File: config.mk
export PLATFORM = ihp-sg13g2
export DESIGN_NAME = vga_bit_feeder
export DESIGN_NICKNAME = d
export VERILOG_FILES = /design/src/rtl/vga_timing_pkg.sv /design/src/rtl/vga_timing_cnt.sv /design/src/rtl/vga_bit_feeder.sv
export SDC_FILE = /design/constraint.sdc
export NUM_CORES = 1
export LEC_CHECK = 0
export ABC_AREA = 0
export BUFFER_PORTS_ARGS = -buffer_cell sg13g2_buf_1
export CELL_PAD_IN_SITES_DETAIL_PLACEMENT = 1
export CELL_PAD_IN_SITES_GLOBAL_PLACEMENT = 1
export CORE_ASPECT_RATIO = 0.6
export CORE_UTILIZATION = 44
export CTS_CLUSTER_DIAMETER = 30
export DETAILED_ROUTE_END_ITERATION = 8
export PLACE_DENSITY = 0.8
export SYNTH_ARGS = -nofsm -noshare
export SYNTH_HDL_FRONTEND = slang
export SYNTH_SLANG_ARGS = --single-unit
File: constraint.sdc
create_clock -name clk_vga -period 1.37 [get_ports clk_vga]
set_input_delay 0.274 -clock clk_vga [delete_from_list [all_inputs] [get_ports clk_vga]]
set_output_delay 0.274 -clock clk_vga [all_outputs]
set_load 0.01 [all_outputs]
File: src/rtl/vga_timing_pkg.sv
// Shared VGA timing constants and types for the bit feeder and the display stage.
// Both stages decode the same 800x525 raster, so every window boundary lives here.
package vga_timing_pkg;

    localparam int H_TOTAL     = 800;
    localparam int V_TOTAL     = 525;
    localparam int H_ACT_START = 143;
    localparam int H_ACT_W     = 320;
    localparam int V_ACT_START = 36;
    localparam int V_ACT_H     = 160;
    localparam int WORD_W      = 16;

    localparam int H_W            = 10;
    localparam int V_W            = 10;
    localparam int BIT_W          = 4;
    localparam int WORD_IDX_W     = 5;
    localparam int WORDS_PER_LINE = H_ACT_W / WORD_W;

    typedef logic [H_W-1:0]        h_cnt_t;
    typedef logic [V_W-1:0]        v_cnt_t;
    typedef logic [WORD_W-1:0]     word_t;
    typedef logic [BIT_W-1:0]      bit_idx_t;
    typedef logic [WORD_IDX_W-1:0] word_idx_t;

    localparam h_cnt_t H_MAX       = h_cnt_t'(H_TOTAL - 1);
    localparam v_cnt_t V_MAX       = v_cnt_t'(V_TOTAL - 1);
    localparam h_cnt_t H_ACT_FIRST = h_cnt_t'(H_ACT_START);
    localparam h_cnt_t H_ACT_LAST  = h_cnt_t'(H_ACT_START + H_ACT_W - 1);
    localparam v_cnt_t V_ACT_FIRST = v_cnt_t'(V_ACT_START);
    localparam v_cnt_t V_ACT_LAST  = v_cnt_t'(V_ACT_START + V_ACT_H - 1);

    // First word: decide at 140, strobe at 141, data valid and loaded at 142.
    localparam h_cnt_t H_FETCH0 = h_cnt_t'(H_ACT_START - 3);
    localparam h_cnt_t H_LOAD0  = h_cnt_t'(H_ACT_START - 1);

    localparam bit_idx_t  BIT_FETCH = bit_idx_t'(WORD_W - 3);
    localparam bit_idx_t  BIT_LAST  = bit_idx_t'(WORD_W - 1);
    localparam word_idx_t WORD_LAST = word_idx_t'(WORDS_PER_LINE - 1);

    function automatic logic in_span(input logic [9:0] x, input logic [9:0] lo,
                                     input logic [9:0] hi);
        return (x >= lo) && (x <= hi);
    endfunction

endpackage

File: src/rtl/vga_timing_cnt.sv
// Free-running 800x525 raster counters with active-window and frame-wrap decode.
// The display stage instantiates the same block so both stay in lockstep.
module vga_timing_cnt
    import vga_timing_pkg::*;
(
    input  logic   clk_vga,
    input  logic   rst_mix,
    input  logic   start,
    output h_cnt_t h_cnt,
    output logic   active_line,
    output logic   active_pix,
    output logic   frame_start
);

    v_cnt_t v_cnt;

    // v_cnt follows h_cnt==799 even while start is low, matching the display stage.
    always_ff @(posedge clk_vga or negedge rst_mix) begin
        if (!rst_mix) begin
            h_cnt       <= '0;
            v_cnt       <= '0;
            frame_start <= 1'b0;
        end else begin
            frame_start <= start && (h_cnt == H_MAX) && (v_cnt == V_MAX);
            if (start) begin
                h_cnt <= (h_cnt == H_MAX) ? '0 : h_cnt + 1'b1;
            end
            if (h_cnt == H_MAX) begin
                v_cnt <= (v_cnt == V_MAX) ? '0 : v_cnt + 1'b1;
            end
        end
    end

    assign active_line = in_span(v_cnt, V_ACT_FIRST, V_ACT_LAST);
    assign active_pix  = active_line && in_span(h_cnt, H_ACT_FIRST, H_ACT_LAST);

endmodule

File: src/rtl/vga_bit_feeder.sv
// Drains 16-bit FIFO words and shifts them MSB-first onto etch, one bit per active pixel.
// Starved fetches substitute a black word and are counted; the fetch schedule never slips.
module vga_bit_feeder
    import vga_timing_pkg::*;
(
    input  logic        clk_vga,
    input  logic        rst_mix,
    input  logic        start,
    input  logic [15:0] fifo_dout,
    input  logic        fifo_empty,
    output logic        fifo_rd_en,
    output logic        etch,
    output logic        frame_start,
    output logic        underflow,
    output logic [7:0]  underflow_cnt
);

    h_cnt_t    h_cnt;
    logic      active_line;
    logic      active_pix;
    word_t     sr;
    word_t     word_buf;
    logic      pend;
    bit_idx_t  bit_idx;
    word_idx_t word_idx;

    logic  fetch_due;
    logic  shift_step;
    logic  load_word;
    word_t load_src;

    vga_timing_cnt u_timing (
        .clk_vga     (clk_vga),
        .rst_mix     (rst_mix),
        .start       (start),
        .h_cnt       (h_cnt),
        .active_line (active_line),
        .active_pix  (active_pix),
        .frame_start (frame_start)
    );

    assign shift_step = start && active_pix;

    assign fetch_due = start && active_line &&
                       ((h_cnt == H_FETCH0) ||
                        (active_pix && (bit_idx == BIT_FETCH) && (word_idx != WORD_LAST)));

    assign load_word = (start && active_line && (h_cnt == H_LOAD0)) ||
                       (shift_step && (bit_idx == BIT_LAST) && (word_idx != WORD_LAST));

    // Data arriving while paused is parked in word_buf so sr stays frozen until resume.
    assign load_src = pend ? fifo_dout : word_buf;

    assign etch = active_pix && sr[WORD_W-1];

    always_ff @(posedge clk_vga or negedge rst_mix) begin
        if (!rst_mix) begin
            fifo_rd_en    <= 1'b0;
            pend          <= 1'b0;
            word_buf      <= '0;
            sr            <= '0;
            bit_idx       <= '0;
            word_idx      <= '0;
            underflow     <= 1'b0;
            underflow_cnt <= '0;
        end else begin
            fifo_rd_en <= fetch_due && !fifo_empty;
            pend       <= fifo_rd_en;

            if (fetch_due && fifo_empty) begin
                word_buf  <= '0;
                underflow <= 1'b1;
                if (underflow_cnt != 8'hFF) begin
                    underflow_cnt <= underflow_cnt + 8'd1;
                end
            end else if (pend) begin
                word_buf <= fifo_dout;
            end

            if (load_word) begin
                sr <= load_src;
            end else if (shift_step) begin
                sr <= {sr[WORD_W-2:0], 1'b0};
            end

            if (shift_step) begin
                bit_idx <= bit_idx + 1'b1;
                if (bit_idx == BIT_LAST) begin
                    word_idx <= (word_idx == WORD_LAST) ? '0 : word_idx + 1'b1;
                end
            end
        end
    end

endmodule

; Word level (Yosys, flattened, before mapping)
; Index checks and enable logic that the tools add are counted.
[classes]
addsub = 5
n_lt_le_gt_ge = 4
eq_ne = 9
n_mux = 7
n_reduce_logical = 22
[ops]
columns = op, count
row1 = $mux W16, 4
row2 = $add A10 B1 Y10 const B, 2
row3 = $eq A10 B10 Y1 const B, 2
row4 = $eq A10 B8 Y1 const B, 2
row5 = $mux W10, 2
row6 = $logic_and A1 B1 Y1, 16
row7 = $ge A10 B6 Y1 const B, 1
row8 = $ge A10 B8 Y1 const B, 1
row9 = $le A10 B8 Y1 const B, 1
row10 = $le A10 B9 Y1 const B, 1
row11 = $add A8 B1 Y8 const B, 1
row12 = $eq A4 B4 Y1 const B, 2
row13 = $ne A8 B8 Y1 const B, 1
row14 = $add A5 B1 Y5 const B, 1
row15 = $eq A5 B5 Y1 const B, 1
row16 = $mux W5, 1
row17 = $ne A5 B5 Y1 const B, 1
row18 = $add A4 B1 Y4 const B, 1
row19 = $reduce_and A2 Y1, 2
row20 = $logic_or A1 B1 Y1, 2
row21 = $reduce_bool A2 Y1, 1
row22 = $logic_not A1 Y1, 1
[word_totals]
reg_bits = 73
inputBits = 20
output_inout_bits = 12

; Depth between registers and ports, before layout
; Gate-level depths: netlist of the first run.
[depth]
depth_word = 9
ltp_mapped = 9

; By module
; Synthesis of the first run repeated with hierarchy kept, for this count alone.
[hier_totals]
hier_cells = 348
hier_area_um2 = 6446.4
[modules_own_cells]
columns = module, instances, cells_each, area_per_inst_um2, seq_area_each_um2
row1 = vga_bit_feeder, 1, 230, 4390.8, 2547.4
row2 = vga_timing_cnt, 1, 118, 2055.6, 1028.8

; Worst setup path after synthesis of the first run
; Ideal clock, no wire load.
[synth_path]
path_type = reg-to-reg
start = reg u_timing.v_cnt[2]
end = reg sr[1]
setup_time_ns = 0.120
t_arrival_ns = 1.160
required_time_ns = 1.250
setup_slack_ns = 0.090
path_stages_with_launch = 9
path_buffers = 2
synth_period_minus_slack_ns = 1.280
cell_sequence = dfrbpq_1 > or4_1 > a21oi_2 > nand3_1 > a21o_1 > buf_4 > buf_8 > a22oi_1 > nand2_1
[synth_via]
elab_chain_len = 8
word_cells_on_any_way = 12
cone_classes = 2 x order compare / 1 x mux / 9 x reduce/logical
[synth_lines]
columns = item, line_no
row1 = start: declaration, vga_timing_cnt.sv:15  ; v_cnt_t v_cnt;
row2 = start signal: assignment, vga_timing_cnt.sv:29  ; v_cnt <= (v_cnt == V_MAX) ? '0 : v_cnt + 1'b1;
row3 = $ge A10 B6 Y1 / $le A10 B8 Y1 (equally long branches), vga_timing_pkg.sv:42  ; return (x >= lo) && (x <= hi);
row4 = $logic_and A1 B1 Y1 *, vga_timing_pkg.sv:42
row5 = $logic_and A1 B1 Y1, vga_timing_cnt.sv:35  ; assign active_pix = active_line && in_span(h_cnt, H_ACT_FIRST, H_ACT_LAST);
row6 = $logic_and A1 B1 Y1, vga_bit_feeder.sv:42  ; assign shift_step = start && active_pix;
row7 = $logic_and A1 B1 Y1 (2 in a row), vga_bit_feeder.sv:49  ; (shift_step && (bit_idx == BIT_LAST) && (word_idx != WORD_LAST));
row8 = $logic_or A1 B1 Y1, vga_bit_feeder.sv:48  ; assign load_word = (start && active_line && (h_cnt == H_LOAD0)) ||
row9 = $mux W16 / $reduce_bool A2 Y1 (equally long branches), -
row10 = end signal: assignment, vga_bit_feeder.sv:81  ; sr <= load_src;
row11 = end signal: assignment, vga_bit_feeder.sv:83  ; sr <= {sr[WORD_W-2:0], 1'b0};
row12 = end: declaration, vga_bit_feeder.sv:21  ; word_t sr;
; Every way passes the cells marked *; elsewhere a longest branch is shown, timed or not.
; A chain may end at the register's enable or synchronous reset.

; Worst setup path after layout of the first run
[layout_path]
start = reg u_timing.h_cnt[3]
end = out etch
[layout_via]
elab_chain_len = 4
word_cells_on_any_way = 5
cone_classes = 2 x order compare / 3 x reduce/logical
[layout_lines]
columns = item, line_no
row1 = start: declaration, vga_timing_cnt.sv:9  ; output h_cnt_t h_cnt,
row2 = start signal: assignment, vga_timing_cnt.sv:26  ; h_cnt <= (h_cnt == H_MAX) ? '0 : h_cnt + 1'b1;
row3 = $ge A10 B8 Y1 / $le A10 B9 Y1 (equally long branches), vga_timing_pkg.sv:42
row4 = $logic_and A1 B1 Y1 *, vga_timing_pkg.sv:42
row5 = $logic_and A1 B1 Y1 *, vga_timing_cnt.sv:35
row6 = $logic_and A1 B1 Y1 *, vga_bit_feeder.sv:54  ; assign etch = active_pix && sr[WORD_W-1];
row7 = end: declaration, vga_bit_feeder.sv:12  ; output logic etch,
; Marked as above.

==> results of run 1 <==
==> area by class of cell <==
class,count,area share
Sequential cell,73,0.4515
Clock inverter,7,0.004803
Clock buffer,17,0.09446
Timing Repair Buffer,103,0.1100
Multi-Input combinational cell,240,0.3330
Inverter,9,0.006176
==> cells in the final DEF (no fill, tap or decap), drive strengths merged <==
cell and instances:
a21o 6, a21oi 12, a22oi 15, and2 5, and3 9, and4 5
buf 120, dfrbpq 73, inv 16, mux2 20, nand2 39, nand2b 3
nand3 29, nand3b 3, nand4 9, nor2 16, nor2b 19, nor3 7
nor4 7, o21ai 7, or2 2, or4 2, xnor2 20, xor2 5
==> cells by family after synthesis <==
family,after synthesis
AO/OA/AOI/OAI,40
XOR/XNOR,25
buffers and inverters,22
flip-flops,73
multiplexers,20
AND/OR/NAND/NOR,155
==> what timing repair did <==
action | in CTS | in global routing
gates cloned | 0 | 0
resized for setup | 13 | 12
setup buffers | 9 | 6
endpoints found under the setup margin | 9 | 48
pin swaps | 4 | 19
==> flip-flops by register name, summed over array words and instances, names as in the netlist <==
register              count
sr                       16
u_timing.h_cnt           10
underflow_cnt             8
word_idx                  5
u_timing.v_cnt           10
fifo_rd_en                1
word_buf                 16
pend                      1
bit_idx                   4
underflow                 1
u_timing.frame_start      1
==> Yosys cell counts (all sizes together) <==
cell / instances / area share
nand3b: 3 / 0.0060
or4: 2 / 0.0046
nand2b: 3 / 0.0043
inv: 9 / 0.0077
a22oi: 15 / 0.026
o21ai: 7 / 0.010
xnor2: 20 / 0.046
nor3: 7 / 0.011
nor4: 7 / 0.014
or2: 2 / 0.0031
nor2b: 19 / 0.027
buf: 13 / 0.024
mux2: 20 / 0.057
and2: 5 / 0.0071
a21o: 6 / 0.012
dfrbpq: 73 / 0.56
and3: 9 / 0.018
and4: 5 / 0.011
nand2: 39 / 0.044
xor2: 5 / 0.011
nor2: 16 / 0.019
a21oi: 12 / 0.019
nand3: 29 / 0.041
nand4: 9 / 0.015
==> critical path: stages, from the launching register on <==
cell      delay [ns]
dfrbpq_2        0.19
nand4_1         0.05
buf_4           0.10
buf_1           0.06
a21o_1          0.11
and3_2          0.16
and4_1          0.16
buf_2           0.09
==> power by group <==
group | internal [uW] | switching, uW
sequential | 3030 | 54.6
combinational | 175 | 230
clock | 1760 | 745
total | 4960 | 1030
==> metal layers <==
layer   up-vias  share of wire  global-route usage  wire (um)
Metal1     1462              -                   -          -
Metal4        0         0.0078                   0         96
Metal2     1288           0.51              0.1735       6306
Metal5        -              0                   0          0
Metal3       30           0.48              0.1182       5878
==> through the flow <==
stage | setup WS [ns] | hold slack, ns | utilization | cells
3_3_place_gp | 0.01974 | 0.2088 | 0.4940 | 410
3_5_place_dp | -0.07263 | 0.2123 | 0.4940 | 410
2_1_floorplan | 0.08984 | 0.2171 | - | 335
6_report | -0.1269 | 0.1755 | 0.5657 | 449
5_1_grt | -0.2176 | 0.1554 | 0.5657 | 449
4_1_cts | -0.09823 | 0.1680 | 0.5584 | 443
==> path summary, 6_finish.rpt <==
check                      depth (start not counted)                      to                          start  slack, ns
setup / recovery                                   7                    etch  u_timing.h_cnt[3]$_DFFE_PN0P_      -0.13
hold / removal                                     2    fifo_rd_en$_DFF_PN0_                     fifo_empty       0.18
setup reg to reg                                  11      sr[15]$_DFFE_PN0P_  u_timing.h_cnt[3]$_DFFE_PN0P_      -0.07
hold reg to reg                                    0          pend$_DFF_PN0_           fifo_rd_en$_DFF_PN0_       0.22
max in group asynchronous                          3   word_buf[2]$_DFF_PN0_                        rst_mix       0.71
min in group asynchronous                          2  bit_idx[3]$_DFFE_PN0P_                        rst_mix       0.31
==> impl_metrics.csv, run 1 <==
group,metric,value,unit
run_status,status,"finished with violations",
run_status,failed_checks,"max-fanout violations, negative setup slack",
critical_path,path_class,"reg -> out",
placement,dp_hpwl,9006,um
timing,setup_viol,19,
timing,rsz0062_at_grt,"true",
critical_path,start_kind,"register",
pwr,leakage,0.3912,uW
synthesis,syn_inst,335,
critical_path,cp.arrival,1.22,ns
detailed_routing,routed-via-count,2780,
clock_network,path_clk_slew,0.03,ns
floorplan,die_y,128.2,um
global_route,antenna_found_initial,0,
global_route,globalRouteOverflowTotal,0,
global_route,grt_max_degree,17,
layout,fin_nets,464,
timing,drv_fanout,1,
pwr,power.density,755.6,mW/mm2
timing,period_needed,1.497,ns
clock_network,ctsHoldBuffers,0,
floorplan,tap_cells,0,
detailed_routing,antenna_left,0,
detailed_routing,first_pass_iters,6,
timing,relSlewSlack,0.9086,
timing,hold_violations,0,
critical_path,cp_max_fo,4,
flow_run,cap_violations,0,
layout,regArea,0.003582,mm2
synthesis,synth-compound-area-share,0.06632,
timing,layout_setup_ws,-0.1269,ns
floorplan,start_util,0.4541,
synthesis,synthSimpleGateAreaFrac,0.2263,
timing,fmax,0.6680,GHz
detailed_routing,drtIter0Drc,122,
global_route,grt_pass1_wl,19690,um
synthesis,synthMuxAreaShare,0.05729,
clock_network,cts.path.max_buffers,2,
synthesis,synth_comb_area_leader,"simple AND/OR/NAND/NOR gates",
floorplan,io_pins,32,
floorplan,dieArea,0.02439,mm2
placement,globalplace.congestion,0.4983,
global_route,grt_pass1_vias,3024,
layout,final_area,0.007933,mm2
placement,dpl-instance-area,0.006927,mm2
synthesis,netlist_area,0.006367,mm2
layout,multi_input_area,0.002642,mm2
clock_network,clk_latency,0.30,ns
timing,slew_violations,0,
clock_network,cts_buffers,17,
timing,worstMarginPinSlew,0.2291,ns
synthesis,syn_nets,355,
layout,area_growth,24.59,%
detailed_routing,vias_per_cell,6.192,
layout,fillers,863,
detailed_routing,wire_per_inst,27.35,um
synthesis,synth_warnings,1,
timing,setup_tns,-0.6990,ns
synthesis,synth-seq-area-share,0.5617,
worst_hold_path,worst_hold_path_type,"in -> reg",
detailed_routing,drt-total-wl,12280,um
timing,post-route-period-util,1.093,
clock_network,clock_sinks,73,
detailed_routing,remaining_drc_errors,0,
global_route,grt.total_usage,0.07120,
layout,drive_gt1_frac,0.1359,
floorplan,die_x,190.3,um
timing,fin_worst_skew,0.01060,ns
clock_network,clockRootBuffer,"buf_8",
synthesis,synth-seq-cells,73,
pwr,peakVddDrop,21.29,mV
pwr,power.total,5994,uW
synthesis,yosysUniqueCellTypes,33,
clock_network,cts.htree.levels,4,
floorplan,rows,24,
layout,antenna_cells,0,
placement,portBuffers,31,
critical_path,worstPathRequired,1.10,ns
critical_path,endpoint_kind,"output port",
floorplan,core_area,0.01402,mm2
synthesis,synth_xor_area_frac,0.05700,
clock_network,cts_tree,"built",
synthesis,syn_area_per_cell,19.01,um2
Power figures use the tool's default switching activity.
==> inputs of run 2 (changes only) <==
CELL_PAD_IN_SITES_GLOBAL_PLACEMENT = 2   (was 1)
CORE_UTILIZATION = 37   (was 44)
PLACE_DENSITY = 0.79   (was 0.8)
==> run 2 against run 1 <==
Effect of this change: the flow still finishes with violations (max-fanout violations, negative setup slack); via count up 1.1%; clock skew down 0.0062 ns; final cell count up 3.3%; non-clock buffer count up 15; critical path depth down 2; first-iteration DRC count up 15%; combinational power down 3%; clock power about the same; routed wire length up 2.3%; critical path type unchanged.
==> impl_metrics.csv, run 2 (synthesized netlist as in run 1, its figures left out) <==
group,metric,value,unit
run_status,status,"finished with violations",
run_status,failed_checks,"max-fanout violations, negative setup slack",
layout,area_growth,26.70,%
clock_network,clock_sinks,73,
layout,final_area,0.008067,mm2
floorplan,dieArea,0.02792,mm2
critical_path,cp_max_fo,4,
timing,post-route-period-util,1.060,
clock_network,cts.path.max_buffers,2,
detailed_routing,wl_metal4,76,um
timing,rsz0062_at_grt,"true",
critical_path,path_cells,"nand4_1, a21oi_2, and3_2, and4_1, buf_2",
detailed_routing,drt-total-wl,12570,um
critical_path,r2r_cells,9,
detailed_routing,vias_per_cell,6.056,
floorplan,io_pins,32,
critical_path,cpMaxStageDelayCell,"dfrbpq_2",
clock_network,cts_tree,"built",
floorplan,start_util,0.3834,
timing,fin_worst_skew,0.004372,ns
detailed_routing,drtIter0Drc,140,
global_route,grt.total_usage,0.06258,
detailed_routing,antenna_left,0,
timing,drv_fanout,1,
floorplan,rows,26,
critical_path,reg2reg_slack,0.01,ns
floorplan,core_area,0.01661,mm2
placement,placed_cells,414,
floorplan,tap_cells,0,
critical_path,endpoint_kind,"output port",
detailed_routing,remaining_drc_errors,0,
layout,reg_top3,"sr x16, word_buf x16",
pwr,switchingPower,1024,uW
pwr,p_int,4975,uW
timing,relSlewSlack,0.9021,
floorplan,die_y,136.6,um
global_route,grt_max_degree,17,
timing,hold_violations,0,
placement,dp_hpwl,9225,um
global_route,grt_pass1_wl,19630,um
critical_path,worstPathRequired,1.10,ns
critical_path,max_stage_delay,0.20,ns
worst_hold_path,holdPathStages,2,
detailed_routing,first_pass_iters,4,
critical_path,path_class,"reg -> out",
clock_network,cts.htree.levels,4,
layout,antenna_cells,0,
pwr,peakVddDrop,14.48,mV
pwr,clkPwrFrac,0.416,
pwr,power.density,743.7,mW/mm2
pwr,power_frac_comb,0.066,
global_route,globalRouteOverflowTotal,0,
detailed_routing,routed-via-count,2810,
clock_network,clk_latency,0.29,ns
clock_network,cts_buffers,17,
global_route,antenna_found_initial,0,
pwr,pwr-share-seq,0.518,
pwr,swShare,0.1707,
flow_run,cap_violations,0,
placement,globalplace.congestion,0.4839,
clock_network,path_clk_slew,0.03,ns
timing,setup_tns,-0.08161,ns
placement,dpl-instance-area,0.006982,mm2
layout,fin_nets,479,
timing,slew_violations,0,
worst_hold_path,worst_hold_path_type,"in -> reg",
placement,portBuffers,31,
detailed_routing,wl_metal2,6379,um
layout,drive_gt1_frac,0.1444,
timing,layout_setup_ws,-0.08161,ns
layout,final_cell_mix,"91 x buf_1, 67 x dfrbpq_1, 38 x nand2_1, 29 x nand3_1, 20 x xnor2_1",
layout,fin_util,0.4858,
clock_network,ctsHoldBuffers,0,
global_route,grt_pass1_vias,3099,
layout,instances_no_fill,464,
detailed_routing,wire_per_inst,27.09,um
pwr,leakage,0.5491,uW
floorplan,die_x,204.4,um
detailed_routing,wl_metal3,6112,um
critical_path,cp.arrival,1.18,ns
clock_network,clockRootBuffer,"buf_8",
timing,setup_viol,1,
critical_path,start_kind,"register",
timing,period_needed,1.452,ns
layout,final_common_cell,"buf_1",
timing,worstMarginPinSlew,0.2456,ns
timing,fmax,0.6889,GHz
==> run 2: changes by cell type in the layout (fill, tap and decap cells not counted), sizes merged <==
cell and delta:
buf +15
==> run 2: what timing repair did <==
| action | 4_1_cts | 5_1_grt |
|---|---|---|
| endpoints found under the setup margin | 25 | 55 |
| cloned | 0 | 0 |
| pin swaps | 6 | 12 |
| setup buffers | 10 | 16 |
| gates resized for setup | 15 | 15 |
==> run 2: metal layers <==
layer | up-vias | global-route usage | part of all wire
Metal1 | 1488 | - | -
Metal2 | 1309 | 0.1449 | 0.51
Metal3 | 13 | 0.1097 | 0.49
Metal4 | 0 | 0 | 0.0060
Metal5 | - | 0 | 0
==> run 2: layout make-up <==
class                   count  area, um2
fillers                  1070       8539
flip-flops and latches     73       3587
multi-input cells         240       2636
repair buffers            118       1007
clock buffers              17      749.3
inverters                   9      48.99
clock inverters             7      38.10
==> run 2: path summary, 6_finish.rpt <==
kind	end	from
max reg2reg	sr[14]$_DFFE_PN0P_	u_timing.h_cnt[2]$_DFFE_PN0P_
min reg2reg	pend$_DFF_PN0_	fifo_rd_en$_DFF_PN0_
max in group asynchronous	word_buf[10]$_DFF_PN0_	rst_mix
min	fifo_rd_en$_DFF_PN0_	fifo_empty
min in group asynchronous	u_timing.v_cnt[3]$_DFFE_PN0P_	rst_mix
max	etch	u_timing.h_cnt[2]$_DFFE_PN0P_
==> run 2: power groups by stage <==
| stage | Clock [uW] | Combinational (uW) | Sequential (uW) |
|---|---|---|---|
| global placement | 0 | 319 | 3120 |
| floorplan | 0 | 163 | 3110 |
| CTS | 2540 | 354 | 3100 |
| global route | 2640 | 441 | 3120 |
| finish | 2500 | 393 | 3110 |
| detailed placement | 0 | 327 | 3120 |
==> run 2: through the flow <==
stage	power [uW]	worst slack, ns	hold WS [ns]
finish	5999	-0.08161	0.1653
CTS	5992	-0.08357	0.1681
floorplan	3274	0.08984	0.2171
global placement	3434	0.01754	0.2235
global route	6196	-0.1797	0.1767
detailed placement	3445	-0.04469	0.2247
==> run 2: worst max-delay path, delay by kind of cell, from the launching register on <==
kind	cells	cell delay [ns]
flip-flops	1	0.20
AO/OA/AOI/OAI	1	0.10
AND/OR/NAND/NOR	3	0.50
buffers and inverters	1	0.09
==> inputs of run 3 (changes only) <==
ABC_AREA = 1   (was 0)
CORE_UTILIZATION = 35   (was 37)
==> run 3 against run 2 <==
Effect of this change: the run still ends with max-fanout violations, negative setup slack unresolved; global-route usage rose by 0.18 points; clock power about the same; register-to-register slack got worse by 0.09 ns; largest power group unchanged.
==> impl_metrics.csv, run 3 <==
group,metric,value,unit
run_status,status,"finished with violations",
run_status,failed_checks,"max-fanout violations, negative setup slack",
synthesis,syn_inst,437,
timing,drv_fanout,1,
clock_network,ctsHoldBuffers,0,
floorplan,start_util,0.3683,
worst_hold_path,worstHoldStart,"fifo_empty",
clock_network,cts_buffers,17,
global_route,antenna_found_initial,0,
clock_network,clock_sinks,73,
placement,globalplace.congestion,0.4734,
critical_path,r2r_cells,15,
critical_path,cp-startpoint,"u_timing.h_cnt[1]$_DFFE_PN0P_",
clock_network,cts_tree,"built",
timing,setup_viol,39,
pwr,leakage,0.5810,uW
clock_network,cts.path.max_buffers,2,
worst_hold_path,holdPathStages,2,
critical_path,cp_max_fo,3,
layout,antenna_cells,0,
critical_path,cp.arrival,1.63,ns
timing,period_needed,1.445,ns
layout,drive_gt1_frac,0.2676,
layout,fillers,1247,
critical_path,start_kind,"register",
timing,fin_worst_skew,0.007433,ns
layout,area_growth,34.37,%
critical_path,r2r-end,"underflow_cnt[3]$_DFFE_PN0P_",
synthesis,netlist_top_cells_area,"dfrbpq_1 53%, nand2_1 8.7%, nand3_1 6.0%",
synthesis,syn_area_per_cell,15.32,um2
clock_network,path_clk_slew,0.03,ns
detailed_routing,antenna_left,0,
placement,portBuffers,31,
clock_network,cts.htree.levels,4,
timing,hold_slack,0.1684,ns
global_route,grt_pass1_vias,3571,
timing,worstMarginPinSlew,0.2236,ns
critical_path,endpoint_kind,"register",
synthesis,synth_top_area_cell,"dfrbpq_1",
floorplan,die_y,142.1,um
critical_path,crit_end,"underflow_cnt[3]$_DFFE_PN0P_",
synthesis,synth-seq-area-share,0.5343,
critical_path,path_class,"reg -> reg",
detailed_routing,wire_per_inst,25.58,um
floorplan,die_x,213.5,um
synthesis,synthTopCellsByCount,"80 x nand2_1, 73 x dfrbpq_1, 57 x inv_1, 44 x nand3_1, 40 x nor2_1",
detailed_routing,remaining_drc_errors,0,
worst_hold_path,worst_hold_path_type,"in -> reg",
synthesis,synth_flop_cell,"dfrbpq_1",
clock_network,clockRootBuffer,"buf_8",
critical_path,worstPathRequired,1.55,ns
floorplan,tap_cells,0,
timing,slew_violations,0,
detailed_routing,routed-via-count,3333,
synthesis,netlist_area,0.006693,mm2
synthesis,synth_warnings,1,
synthesis,yosysUniqueCellTypes,26,
flow_run,cap_violations,0,
critical_path,r2r-start,"u_timing.h_cnt[1]$_DFFE_PN0P_",
synthesis,synth_most_common_cell,"nand2_1",
timing,relSlewSlack,0.9108,
synthesis,synth_top_cell_area_share,0.5343,
layout,reg_top3,"sr x16, word_buf x16",
pwr,peakVddDrop,7.384,mV
pwr,power.density,670.3,mW/mm2
layout,fin_nets,598,
timing,layout_setup_ws,-0.07548,ns
critical_path,reg2reg_slack,-0.08,ns
pwr,power.total,6029,uW
synthesis,synth-seq-cells,73,
detailed_routing,drt-total-wl,14910,um
timing,post-route-period-util,1.055,
layout,final_cell_mix,"88 x buf_1, 66 x dfrbpq_1, 59 x inv_1, 46 x nand2_1, 44 x nand3_1",
detailed_routing,first_pass_iters,4,
clock_network,clk_latency,0.30,ns
floorplan,dieArea,0.03035,mm2
timing,setup_tns,-1.941,ns
synthesis,syn_nets,457,
detailed_routing,drtIter0Drc,176,
timing,hold_violations,0,
timing,fmax,0.6918,GHz
global_route,grt_pass1_wl,22300,um
placement,dp_hpwl,10710,um
floorplan,core_area,0.01817,mm2
floorplan,io_pins,32,
global_route,grt.total_usage,0.06435,
timing,rsz0062_at_grt,"true",
global_route,grt_max_degree,17,
floorplan,rows,27,
layout,final_common_cell,"buf_1",
global_route,globalRouteOverflowTotal,0,
detailed_routing,vias_per_cell,5.717,
run 3: cell types whose count changed in the layout (fill, tap and decap cells not counted), moves of 15 or more:
cell / before / now
o21ai_1: 7 / 27
mux2_1: 19 / 0
nor2_2: 2 / 25
nand2b_1: 3 / 20
inv_1: 16 / 59
nand3_1: 29 / 44
nand2_2: 1 / 39
run 3: worst min path at each step:
stage	end	slack (ns)
floorplan	pend$_DFF_PN0_	0.22
global placement	pend$_DFF_PN0_	0.21
detailed placement	pend$_DFF_PN0_	0.20
CTS	fifo_rd_en$_DFF_PN0_	0.16
global route	fifo_rd_en$_DFF_PN0_	0.17
finish	fifo_rd_en$_DFF_PN0_	0.17
run 3: metal layers:
layer	track usage	share of wire	wire (um)	vias to the layer above
Metal1	-	-	-	1752
Metal4	0	0.0063	94	0
Metal3	0.1108	0.46	6811	22
Metal5	0	0	0	-
Metal2	0.1508	0.54	8004	1559
run 3: what timing repair did:
| action | CTS | global route |
|---|---|---|
| pin swaps | 6 | 41 |
| endpoints found under the setup margin | 32 | 61 |
| resized for setup | 24 | 89 |
| setup buffers | 17 | 23 |
run 3: area by class of cell:
cell class,instances,area (um2),area share
Inverter,59,348.4,0.03873
Clock inverter,7,38.10,0.004236
Timing Repair Buffer,135,1419,0.1578
Multi-Input combinational cell,292,2850,0.3169
Sequential cell,73,3589,0.3990
Clock buffer,17,749.3,0.08332
run 3: stage by stage:
| step | util | worst slack (ns) | cell area [um2] | instances |
|---|---|---|---|---|
| 2_1_floorplan | - | 0.08652 | 6693 | 437 |
| 3_3_place_gp | 0.4048 | -0.02549 | 7357 | 522 |
| 3_5_place_dp | 0.4048 | -0.09054 | 7357 | 522 |
| 4_1_cts | 0.4613 | -0.1096 | 8384 | 563 |
| 5_1_grt | 0.4949 | -0.2106 | 8994 | 583 |
| 6_report | 0.4949 | -0.07548 | 8994 | 583 |
run 3: cells by family (layout without fill, tap and decap cells):
kind of cell	after synthesis	in the layout	share of synthesized area
AOI/OAI and AO/OA	45	45	0.06180
xor gates and xnor gates	16	16	0.03470
buffers and inverters	72	218	0.07834
DFF	73	73	0.5343
and+or+nand+nor	231	231	0.2909
run 3: worst max-delay path, cell delays in order, from the launching register on:
cell and delay [ns]:
dfrbpq_2 0.20, nand2_2 0.07, nor2_2 0.09, nor2_2 0.04
nor2b_1 0.06, nor2b_1 0.05, nor2_2 0.07, buf_2 0.10
nand3_1 0.10, buf_1 0.10, buf_2 0.09, nand2_2 0.03
nand4_1 0.12, buf_2 0.14, nand2_2 0.05, nand2_2 0.04
run 3: power breakdown:
| part | internal, uW | total [uW] | switching [uW] |
|---|---|---|---|
| Clock | 1760 | 2510 | 746 |
| Combinational | 169 | 397 | 228 |
| Sequential | 3060 | 3120 | 69.9 |
